--- src/rtl/user_edge_window_gen.sv ---
// Pixel-fetch front end for the edge-detect accelerator: reads the image from the
// user ROM one byte at a time and streams a 3x3 window for every interior pixel.
module user_edge_window_gen #(
  parameter int ImgWidth  = 16,
  parameter int ImgHeight = 16,
  parameter int AddrWidth = 8
) (
  input  logic                 clk_i,
  input  logic                 rst_i,
  input  logic                 start_i,
  output logic                 busy_o,
  output logic                 done_o,
  output logic                 rom_req_o,
  output logic [AddrWidth-1:0] rom_addr_o,
  input  logic [7:0]           rom_data_i,
  input  logic                 rom_valid_i,
  output logic                 win_valid_o,
  input  logic                 win_ready_i,
  output logic [71:0]          win_o,
  output logic [AddrWidth-1:0] win_x_o,
  output logic [AddrWidth-1:0] win_y_o
);

  localparam int IdxW = (ImgWidth > 1) ? $clog2(ImgWidth) : 1;
  localparam logic [AddrWidth-1:0] XLast = AddrWidth'(ImgWidth - 1);
  localparam logic [AddrWidth-1:0] YLast = AddrWidth'(ImgHeight - 1);
  localparam logic [AddrWidth-1:0] One   = AddrWidth'(1);
  localparam logic [AddrWidth-1:0] Two   = AddrWidth'(2);

  typedef enum logic [2:0] {
    S_IDLE,
    S_REQ,
    S_WAIT,
    S_EMIT,
    S_NEXT,
    S_DONE
  } state_t;

  state_t               state_reg;
  logic [AddrWidth-1:0] x_reg;
  logic [AddrWidth-1:0] y_reg;
  logic                 start_q_reg;
  logic                 busy_reg;
  logic                 done_reg;
  logic                 rom_req_reg;
  logic [AddrWidth-1:0] rom_addr_reg;
  logic                 win_valid_reg;
  logic [AddrWidth-1:0] win_x_reg;
  logic [AddrWidth-1:0] win_y_reg;

  // Row r of the window, column c in byte c; rows are y-2, y-1, y.
  logic [2:0][7:0]      win_reg [3];

  logic [7:0]           line1_mem [ImgWidth];
  logic [7:0]           line2_mem [ImgWidth];
  logic [7:0]           line1_rd_reg;
  logic [7:0]           line2_rd_reg;

  logic [IdxW-1:0]      col_idx;
  logic                 capture;
  logic [2:0][7:0]      new_col;

  assign col_idx = x_reg[IdxW-1:0];
  assign capture = (state_reg == S_WAIT) && rom_valid_i;
  assign new_col = {rom_data_i, line1_rd_reg, line2_rd_reg};

  // x is fixed from REQ onward, so the registered read is settled before any capture.
  always_ff @(posedge clk_i) begin
    line1_rd_reg <= line1_mem[col_idx];
    line2_rd_reg <= line2_mem[col_idx];
    if (capture) begin
      line1_mem[col_idx] <= rom_data_i;
      line2_mem[col_idx] <= line1_rd_reg;
    end
  end

  // Columns shift left by one per captured pixel; stale columns after a row wrap
  // are flushed before the first window of the new row (x >= 2).
  genvar gi;
  generate
    for (gi = 0; gi < 3; gi++) begin : g_row
      always_ff @(posedge clk_i) begin
        if (rst_i) begin
          win_reg[gi] <= '0;
        end else if (capture) begin
          win_reg[gi] <= {new_col[gi], win_reg[gi][2], win_reg[gi][1]};
        end
      end
      assign win_o[24*gi +: 24] = win_reg[gi];
    end
  endgenerate

  always_ff @(posedge clk_i) begin
    if (rst_i) begin
      state_reg     <= S_IDLE;
      x_reg         <= '0;
      y_reg         <= '0;
      start_q_reg   <= 1'b0;
      busy_reg      <= 1'b0;
      done_reg      <= 1'b0;
      rom_req_reg   <= 1'b0;
      rom_addr_reg  <= '0;
      win_valid_reg <= 1'b0;
      win_x_reg     <= '0;
      win_y_reg     <= '0;
    end else begin
      start_q_reg <= start_i;
      done_reg    <= 1'b0;
      rom_req_reg <= 1'b0;
      case (state_reg)
        S_IDLE: begin
          if (start_i && !start_q_reg) begin
            x_reg        <= '0;
            y_reg        <= '0;
            rom_addr_reg <= '0;
            rom_req_reg  <= 1'b1;
            busy_reg     <= 1'b1;
            state_reg    <= S_REQ;
          end
        end
        S_REQ: begin
          state_reg <= S_WAIT;
        end
        S_WAIT: begin
          if (rom_valid_i) begin
            if (x_reg >= Two && y_reg >= Two) begin
              win_valid_reg <= 1'b1;
              win_x_reg     <= x_reg - One;
              win_y_reg     <= y_reg - One;
              state_reg     <= S_EMIT;
            end else begin
              state_reg <= S_NEXT;
            end
          end
        end
        S_EMIT: begin
          if (win_ready_i) begin
            win_valid_reg <= 1'b0;
            state_reg     <= S_NEXT;
          end
        end
        S_NEXT: begin
          if (x_reg == XLast && y_reg == YLast) begin
            done_reg  <= 1'b1;
            state_reg <= S_DONE;
          end else begin
            if (x_reg == XLast) begin
              x_reg <= '0;
              y_reg <= y_reg + One;
            end else begin
              x_reg <= x_reg + One;
            end
            // Raster order makes y*ImgWidth+x simply the previous address plus one.
            rom_addr_reg <= rom_addr_reg + One;
            rom_req_reg  <= 1'b1;
            state_reg    <= S_REQ;
          end
        end
        S_DONE: begin
          busy_reg  <= 1'b0;
          state_reg <= S_IDLE;
        end
        default: begin
          busy_reg      <= 1'b0;
          win_valid_reg <= 1'b0;
          state_reg     <= S_IDLE;
        end
      endcase
    end
  end

  assign busy_o      = busy_reg;
  assign done_o      = done_reg;
  assign rom_req_o   = rom_req_reg;
  assign rom_addr_o  = rom_addr_reg;
  assign win_valid_o = win_valid_reg;
  assign win_x_o     = win_x_reg;
  assign win_y_o     = win_y_reg;

endmodule

--- config.mk ---
export PLATFORM = ihp-sg13g2
export DESIGN_NAME = user_edge_window_gen
export DESIGN_NICKNAME = d
export VERILOG_FILES = /design/src/rtl/user_edge_window_gen.sv
export SDC_FILE = /design/constraint.sdc
export NUM_CORES = 1
export LEC_CHECK = 0
export ABC_AREA = 1
export ABC_CLOCK_PERIOD_IN_PS = 1400
export BUFFER_PORTS_ARGS = -buffer_cell sg13g2_buf_2
export CELL_PAD_IN_SITES_DETAIL_PLACEMENT = 0
export CELL_PAD_IN_SITES_GLOBAL_PLACEMENT = 1
export CORE_AREA = 20 20 274 277
export CTS_CLUSTER_DIAMETER = 40
export DETAILED_ROUTE_END_ITERATION = 10
export DIE_AREA = 0 0 294 297
export PLACE_DENSITY_LB_ADDON = 0.08
export SYNTH_ARGS = -nofsm -noshare
export SYNTH_HDL_FRONTEND = slang
export SYNTH_SLANG_ARGS = --single-unit
--- constraint.sdc ---
create_clock -name clk_i -period 1.4 [get_ports clk_i]
set_input_delay 0.21 -clock clk_i [delete_from_list [all_inputs] [get_ports clk_i]]
set_output_delay 0.21 -clock clk_i [all_outputs]
set_load 0.005 [all_outputs]
==> impl_metrics.toml, run 1 <==
[run_status]
status = "complete, but fails checks"
failed_checks = "max-fanout violations"

[die]
die_w_microns = 294
start_util_pct = 48.7
die-area_sq_um = 87300
row_count = 67
core_sq_um = 64200
die_h_microns = 297
pin_count = 113
tap_cells = 0

[final_layout]
num_antenna_cells = 0
syn2layout_area_growth_pct = 37.8
layout-drive-gt1-share_pct = 17.2
fillers = 3046
utilization_pct = 67.0
most-common-layout-cells = "tiehi, dfrbpq_1, nand2_1"
nNetsFinal = 2567
final_common_cell = "tiehi"

[pwr]
p_leak_nw = 1650
power_density_nw_per_um2 = 887
ir_drop_mv = 24.0

[placement]
hpwl_mm = 48.1
place_ws_ns = 0.0126
place_congestion = 0.453
portBuffers = 112

[grt]
grt_pass1_wl_mm = 99.4
overflow = 0
antenna_found_initial = 0
grt_pass1_vias = 14600
grt_usage_pct = 9.58
grt_max_degree = 17

[clock_tree]
cts_tree = "done"
worstSkewPairLatency_ns = 0.42
cts_inserted_buffers = 105
h-tree-depth = 4
clock-sinks = 392
cts_root_buf = "buf_8"
clkTransAtPathRegs_ns = 0.02
clock_path_buffers = 3

[timing]
rsz0062_at_grt = "yes"
setup_ws_ns = 0.0450
timing.slew.headroom_pct = 87.9
hold_violations = 0
finClkSkew_ns = 0.00948
min_period_over_period_pct = 96.8
finalSetupTns_ns = 0
slew_violations = 0
max_freq_ghz = 0.738
tightest_slew_ns = 0.303
period_minus_slack_ns = 1.35
setup_viol_count_final = 0
drv_fanout = 1

[routing]
routedWlPerCell_microns = 24.8
drc = 0
wl_metal2_mm = 34.5
vias_per_cell = 5.45
wl_metal3_mm = 29.2
drt-initial-drc-count = 765
vias = 14300
final_antenna_net_count = 0
finalWirelength_mm = 64.9
wl_metal4_mm = 1.19
first_pass_iters = 5

[setup_path]
cp-start-kind = "flop"
criticalPathCategory = "reg2reg"
cp.arrival_ns = 1.64
endpoint_kind = "flop"
crit_fanout = 8
required_ns = 1.69

[worst_hold_path]
hp-class = "in2reg"

[synth]
ys_seq_area_share_pct = 61.5
synthesis.area_sq_um = 31200
avgSynthCellArea_sq_um = 17.5
synthCells = 1787
synth-seq-cells = 392
yosys.area.top_type = "dfrbpq_1"
synth_warnings = 1
netlist_top_cells_area = "dfrbpq_1, o21ai_1, nand2_1"
synth_cell_types = 29
yosys.area.top_type_share_pct = 61.5

[job]
maxCapViolCount = 0
## cell type report
type / instances / area (sq um) / area share, %
inverter: 129 / 742 / 1.72
clock inverter: 31 / 236 / 0.548
timing repair buffer: 400 / 3950 / 9.17
sequential: 392 / 19200 / 44.6
tie: 392 / 2840 / 6.61
multi-input combinational: 1134 / 9980 / 23.2
clock buffer: 142 / 6070 / 14.1
## worst paths after layout
kind	startpoint	endpoint	slack (ns)	cells after the start
worst max-delay path	state_reg[1]$_SDFFE_PP0P_	line2_mem[12][4]$_DFFE_PP_	0.05	13
worst min-delay path	rom_valid_i	state_reg[2]$_SDFFE_PP0P_	0.21	7
worst max register to register	state_reg[1]$_SDFFE_PP0P_	line2_mem[12][4]$_DFFE_PP_	0.05	13
worst min register to register	line2_rd_reg[3]$_DFF_P_	win_reg[0][19]$_SDFFCE_PN0P_	0.27	2
## report_power, final
part           switching [W]  internal (W)  total (W)
Combinational        0.00175      0.000937    0.00269
Clock                0.00491        0.0139     0.0188
Sequential          0.000364        0.0163     0.0166
Total                0.00702        0.0311     0.0382
## stage by stage
step	instances	area (sq um)	hold WS (ns)	power, W
after floorplan	2178	34100	0.258	0.0182
after global placement	2411	36200	0.263	0.0193
after detailed placement	2411	36200	0.265	0.0194
after CTS	2597	42700	0.159	0.0382
after global routing	2620	43000	0.202	0.0392
final	2620	43000	0.210	0.0382
## worst max-delay path, stage by stage (launching register included)
cell and delay, ns:
dfrbpq_2 0.20, inv_2 0.04, nor3_2 0.10, inv_2 0.05, nor2_2 0.11, inv_4 0.09
nor2b_2 0.10, nand2_2 0.15, buf_1 0.11, buf_1 0.07, buf_1 0.07, buf_1 0.07
nand2_1 0.03, o21ai_1 0.05
## repair_timing
item,CTS,global route
hold buffers,11,0
setup endpoints to repair,1,193
hold endpoints to repair,12,0
gates resized for setup,0,24
pin swaps,0,4
setup buffers,2,23
## Yosys cell counts, drive strengths merged
cell type	instances
nand3	11
dfrbpq	392
buf	131
tiehi	1
xnor2	7
nor2	91
nor3	28
nand2b	20
inv	129
and2	3
nor4	1
a21oi	144
a22oi	129
nand4	3
nand2	365
nor2b	11
o21ai	321
## logic make-up after synthesis
family,after synthesis,share of synthesized area (%)
AOI/OAI and AO/OA,594,18.1
and+or+nand+nor,533,13.4
DFF,392,61.5
buffers and inverters,260,6.71
xor gates and xnor gates,7,0.325
other,1,0.0232
## layer usage
| metal | vias to the layer above | track usage, % | share of wire [%] |
|---|---|---|---|
| Metal3 | 203 | 15.8 | 45 |
| Metal5 | - | 0 | 0.018 |
| Metal1 | 7545 | - | - |
| Metal4 | 4 | 0.0777 | 1.8 |
| Metal2 | 6514 | 23.1 | 53 |
(Power assumes the default switching activity.)
==> inputs of run 2 (changes only) <==
--- a/config.mk
+++ b/config.mk
@@ -15,6 +15,7 @@
 export DETAILED_ROUTE_END_ITERATION = 10
 export DIE_AREA = 0 0 294 297
 export PLACE_DENSITY_LB_ADDON = 0.08
+export REMOVE_ABC_BUFFERS = 1
 export SYNTH_ARGS = -nofsm -noshare
 export SYNTH_HDL_FRONTEND = slang
 export SYNTH_SLANG_ARGS = --single-unit
==> impl_metrics.toml, run 2 (synthesis results as in run 1) <==
[grt]
grt_pass1_vias = 14600
overflow = 0
antenna_found_initial = 0
grt_max_degree = 17
grt_usage_pct = 9.43
grt_pass1_wl_mm = 97.8

[timing]
timing.slew.headroom_pct = 86.0
slew_violations = 0
finalSetupTns_ns = 0
hold_violations = 0
drv_fanout = 1
setup_viol_count_final = 0
period_minus_slack_ns = 1.30
max_freq_ghz = 0.771
min_period_over_period_pct = 92.6
finClkSkew_ns = 0.00647
tightest_slew_ns = 0.350

[pwr]
finalPower_w = 0.0352
p_leak_nw = 1690
power_density_nw_per_um2 = 842
ir_drop_mv = 27.6

[setup_path]
cp-start-kind = "flop"
criticalPathCategory = "reg2reg"
endpoint_kind = "flop"
cp.arrival_ns = 1.56
required_ns = 1.66
crit_fanout = 8

[routing]
drc = 0
finalWirelength_mm = 63.7
first_pass_iters = 5
routedWlPerCell_microns = 24.7
drt-initial-drc-count = 622
final_antenna_net_count = 0
wl_metal4_mm = 1.34
wl_metal2_mm = 32.9
vias_per_cell = 5.48
vias = 14100
wl_metal3_mm = 29.5

[die]
die_h_microns = 297
die_w_microns = 294
row_count = 67
core_sq_um = 64200
pin_count = 113
start_util_pct = 48.7
die-area_sq_um = 87300
tap_cells = 0

[final_layout]
nNetsFinal = 2536
fillers = 3157
num_antenna_cells = 0
layout-drive-gt1-share_pct = 16.2
most-common-layout-cells = "tiehi, dfrbpq_1, nand2_1"
final_common_cell = "tiehi"
syn2layout_area_growth_pct = 33.8
utilization_pct = 65.1

[clock_tree]
clock-sinks = 392
cts_tree = "done"
worstSkewPairLatency_ns = 0.40
clkTransAtPathRegs_ns = 0.02
cts_root_buf = "buf_8"
h-tree-depth = 4
clock_path_buffers = 3
cts_inserted_buffers = 95

[worst_hold_path]
hp-class = "in2reg"

[placement]
portBuffers = 112
hpwl_mm = 46.8
place_congestion = 0.456

[run_status]
failed_checks = "max-fanout violations"
status = "complete, but fails checks"

[job]
maxCapViolCount = 0
## run 2: final timing paths
| kind | from | to | slack [ns] | depth (start not counted) |
|---|---|---|---|---|
| max | state_reg[1]$_SDFFE_PP0P_ | line1_mem[7][1]$_DFFE_PP_ | 0.10 | 10 |
| min reg2reg | line2_rd_reg[7]$_DFF_P_ | win_reg[0][23]$_SDFFCE_PN0P_ | 0.27 | 2 |
| min | rom_valid_i | state_reg[2]$_SDFFE_PP0P_ | 0.23 | 7 |
| max reg2reg | state_reg[1]$_SDFFE_PP0P_ | line1_mem[7][1]$_DFFE_PP_ | 0.10 | 10 |
## run 2: cell type report
cell class | count | area (sq um) | area share (%)
multi-input cells | 1134 | 9970 | 23.8
flip-flops and latches | 392 | 19200 | 46.0
clock buffers | 118 | 5000 | 12.0
tie cells | 392 | 2840 | 6.81
clock inverters | 33 | 238 | 0.569
repair buffers | 379 | 3790 | 9.07
inverters | 129 | 742 | 1.78
## run 2: what timing repair did
item / in CTS / in global routing
setup buffers: 0 / 7
setup endpoints to repair: 2 / 193
hold buffers: 11 / 0
pin swaps: 0 / 3
endpoints found under the hold margin: 13 / 0
gates resized for setup: 2 / 27
## run 2: power by group
part           internal, W  switching, W
logic             0.000922       0.00172
clock network       0.0115       0.00443
registers           0.0163      0.000323
## run 2: stage by stage
stage | hold WS, ns | cells | area, sq um | setup slack (ns)
final | 0.232 | 2577 | 41800 | 0.104
after global routing | 0.228 | 2577 | 41800 | -0.00336
after CTS | 0.191 | 2570 | 41600 | 0.00537
after detailed placement | 0.266 | 2408 | 36200 | -0.0526
after global placement | 0.262 | 2408 | 36200 | -0.118
after floorplan | 0.258 | 2047 | 32700 | -1.19
## run 2: metal layers
layer	GRT usage, %	vias up	share of wire (%)
Metal5	0	-	0.017
Metal4	0.00971	2	2.1
Metal3	16.0	194	46
Metal2	22.2	6453	52
Metal1	-	7481	-
## run 2: worst max-delay path: stages, from the launching register on
cell	delay [ns]
dfrbpq_2	0.20
inv_2	0.04
nor3_2	0.09
inv_2	0.05
nor2_2	0.09
inv_4	0.09
nor2_2	0.11
nand2_2	0.07
buf_8	0.11
buf_1	0.15
o21ai_1	0.13
==> inputs of run 3 (changes only) <==
--- a/config.mk
+++ b/config.mk
@@ -5,7 +5,6 @@
 export SDC_FILE = /design/constraint.sdc
 export NUM_CORES = 1
 export LEC_CHECK = 0
-export ABC_AREA = 1
 export ABC_CLOCK_PERIOD_IN_PS = 1400
 export BUFFER_PORTS_ARGS = -buffer_cell sg13g2_buf_2
 export CELL_PAD_IN_SITES_DETAIL_PLACEMENT = 0
==> impl_metrics.toml, run 3 <==
[timing]
slew_violations = 0
min_period_over_period_pct = 96.8
drv_fanout = 1
hold_violations = 0
rsz0062_at_grt = "yes"
setup_ws_ns = 0.0454
max_freq_ghz = 0.738
finClkSkew_ns = 0.00661
setup_viol_count_final = 0
timing.slew.headroom_pct = 85.6
tightest_slew_ns = 0.360
period_minus_slack_ns = 1.35
whs_ns = 0.0412

[die]
tap_cells = 0
row_count = 67
core_sq_um = 64200
start_util_pct = 50.6
pin_count = 113
die_h_microns = 297
die_w_microns = 294
die-area_sq_um = 87300

[synth]
yosys.area.top_type_share_pct = 59.1
synth-seq-cells = 392
ys_seq_area_share_pct = 59.1
yosysMostFrequentCell = "dfrbpq_1"
synth-main-ff-cell = "dfrbpq_1"
avgSynthCellArea_sq_um = 24.4
synth_warnings = 1
synth_commonest_cells = "dfrbpq_1, mux2_1, nand2_1"
yosys.area.top_type = "dfrbpq_1"
synthCells = 1333
netlist_top_cells_area = "dfrbpq_1, mux2_1, mux4_1"
synthesis.area_sq_um = 32500
synth_cell_types = 36

[setup_path]
crit_fanout = 5
cp.arrival_ns = 1.64
regToRegSetupSlack_ns = 0.05
cp_common_cell = "buf_2"
reg2regPathDepth = 7
worstReg2RegEnd = "line2_mem[3][4]$_DFFE_PP_"
cp-start-kind = "flop"
slowest_delay_ns = 0.21
cp-startpoint = "state_reg[2]$_SDFFE_PP0P_"
required_ns = 1.69
worstPathCellList = "or2_1 -> or2_2 -> buf_4 -> nor4_2 -> buf_2 -> buf_2 -> mux2_1"
endpoint_kind = "flop"
criticalPathCategory = "reg2reg"
critPathSlowestCell = "or2_2"
crit_end = "line2_mem[3][4]$_DFFE_PP_"
r2r_start = "state_reg[2]$_SDFFE_PP0P_"

[routing]
final_antenna_net_count = 0
drc = 0
first_pass_iters = 4
vias_per_cell = 5.43
drt-initial-drc-count = 374
vias = 11400
routedWlPerCell_microns = 28.2
finalWirelength_mm = 59.1

[placement]
place_ws_ns = -0.184
place_congestion = 0.474
hpwl_mm = 43.6
portBuffers = 112
dp.cells = 1902

[grt]
grt_use_metal2_pct = 20.8
use_metal4_pct = 0.0486
use_metal3_pct = 15.0
antenna_found_initial = 0
grt_usage_pct = 8.82
grt_pass1_wl_mm = 89.8
top_usage_layer = "Metal2"
grt_max_degree = 17
grt_pass1_vias = 12500
overflow = 0

[clock_tree]
clock-sinks = 392
clock_path_buffers = 3
cts_root_buf = "buf_8"
h-tree-depth = 4
worstSkewPairLatency_ns = 0.41
clkTransAtPathRegs_ns = 0.02
cts_tree = "done"
cts_inserted_buffers = 100

[pwr]
comb_power_share_pct = 4.4
internal_power_w = 0.0298
p_sw_w = 0.00589
p_clk_share_pct = 50.3
finalPower_w = 0.0357
ir_drop_mv = 31.9
p_seq_share_pct = 45.3
p_leak_nw = 1650
switching_share_pct = 16.5
power_density_nw_per_um2 = 819

[worst_hold_path]
hp-class = "in2reg"
hold_depth = 3

[final_layout]
fillers = 2799
syn2layout_area_growth_pct = 34.0
layout-drive-gt1-share_pct = 19.1
most-common-layout-cells = "dfrbpq_1, tiehi, mux2_1"
utilization_pct = 67.9
num_antenna_cells = 0
fin_cells = 2092
nNetsFinal = 2033

[run_status]
status = "complete, but fails checks"
failed_checks = "max-fanout violations"

[job]
maxCapViolCount = 0
[run 3: area by class of cell]
cell class / instances / area (sq um) / share of cell area (%)
clock buffers: 133 / 5750 / 13.2
clock inverters: 41 / 285 / 0.654
inverters: 9 / 49.0 / 0.112
multi-input cells: 788 / 11800 / 27.1
flip-flops and latches: 392 / 19200 / 44.1
tie cells: 392 / 2840 / 6.53
repair buffers: 337 / 3600 / 8.27
[run 3: routing by layer]
metal   wire length (microns)  part of all wire [%]
Metal2                  30900                    52
Metal3                  27400                    46
Metal4                    741                   1.3
Metal5                      0                     0
[run 3: logic make-up after synthesis]
kind of cell / synth area share [%]
other cells: 0.0223
flops: 59.1
buf+inv: 4.95
mux: 23.7
simple gates: 8.28
xor+xnor: 0.759
compound gates: 3.18
[run 3: worst min path at each step]
stage	start	endpoint	slack (ns)
after floorplan	line2_rd_reg[0]$_DFF_P_	win_reg[0][16]$_SDFFCE_PN0P_	0.26
final	rom_data_i[5]	win_reg[2][21]$_SDFFCE_PN0P_	0.04
after CTS	rom_data_i[5]	win_reg[2][21]$_SDFFCE_PN0P_	0.008
after detailed placement	line2_rd_reg[4]$_DFF_P_	win_reg[0][20]$_SDFFCE_PN0P_	0.27
after global routing	rom_data_i[1]	line1_mem[6][1]$_DFFE_PP_	0.01
after global placement	line2_rd_reg[1]$_DFF_P_	win_reg[0][17]$_SDFFCE_PN0P_	0.27
[run 3: timing repair]
item | CTS | global route
endpoints found under the hold margin | 8 | 0
gates resized for setup | 8 | 33
endpoints found under the setup margin | 147 | 203
pin swaps | 2 | 2
hold buffers | 6 | 0
setup buffers | 3 | 7
[run 3: power groups by stage]
| stage | sequential (W) | combinational [W] | clock, W |
|---|---|---|---|
| global placement | 0.0163 | 0.00152 | 0 |
| floorplan | 0.0163 | 0.000784 | 0 |
| global route | 0.0162 | 0.00173 | 0.0186 |
| detailed placement | 0.0163 | 0.00153 | 0 |
| finish | 0.0162 | 0.00157 | 0.0180 |
| CTS | 0.0162 | 0.00156 | 0.0181 |
[run 3: through the flow]
stage	setup TNS (ns)	cell area (sq um)
detailed placement	-16.18	37100
finish	0	43600
global placement	-14.47	37100
floorplan	-673.83	33800
global route	-0.285	43600
CTS	0	43300
[run 3: worst max-delay path: cells and delay by family, from the launching register on]
kind | cells | cell delay [ns]
mux | 1 | 0.16
buf+inv | 3 | 0.39
flops | 1 | 0.17
simple gates | 3 | 0.50
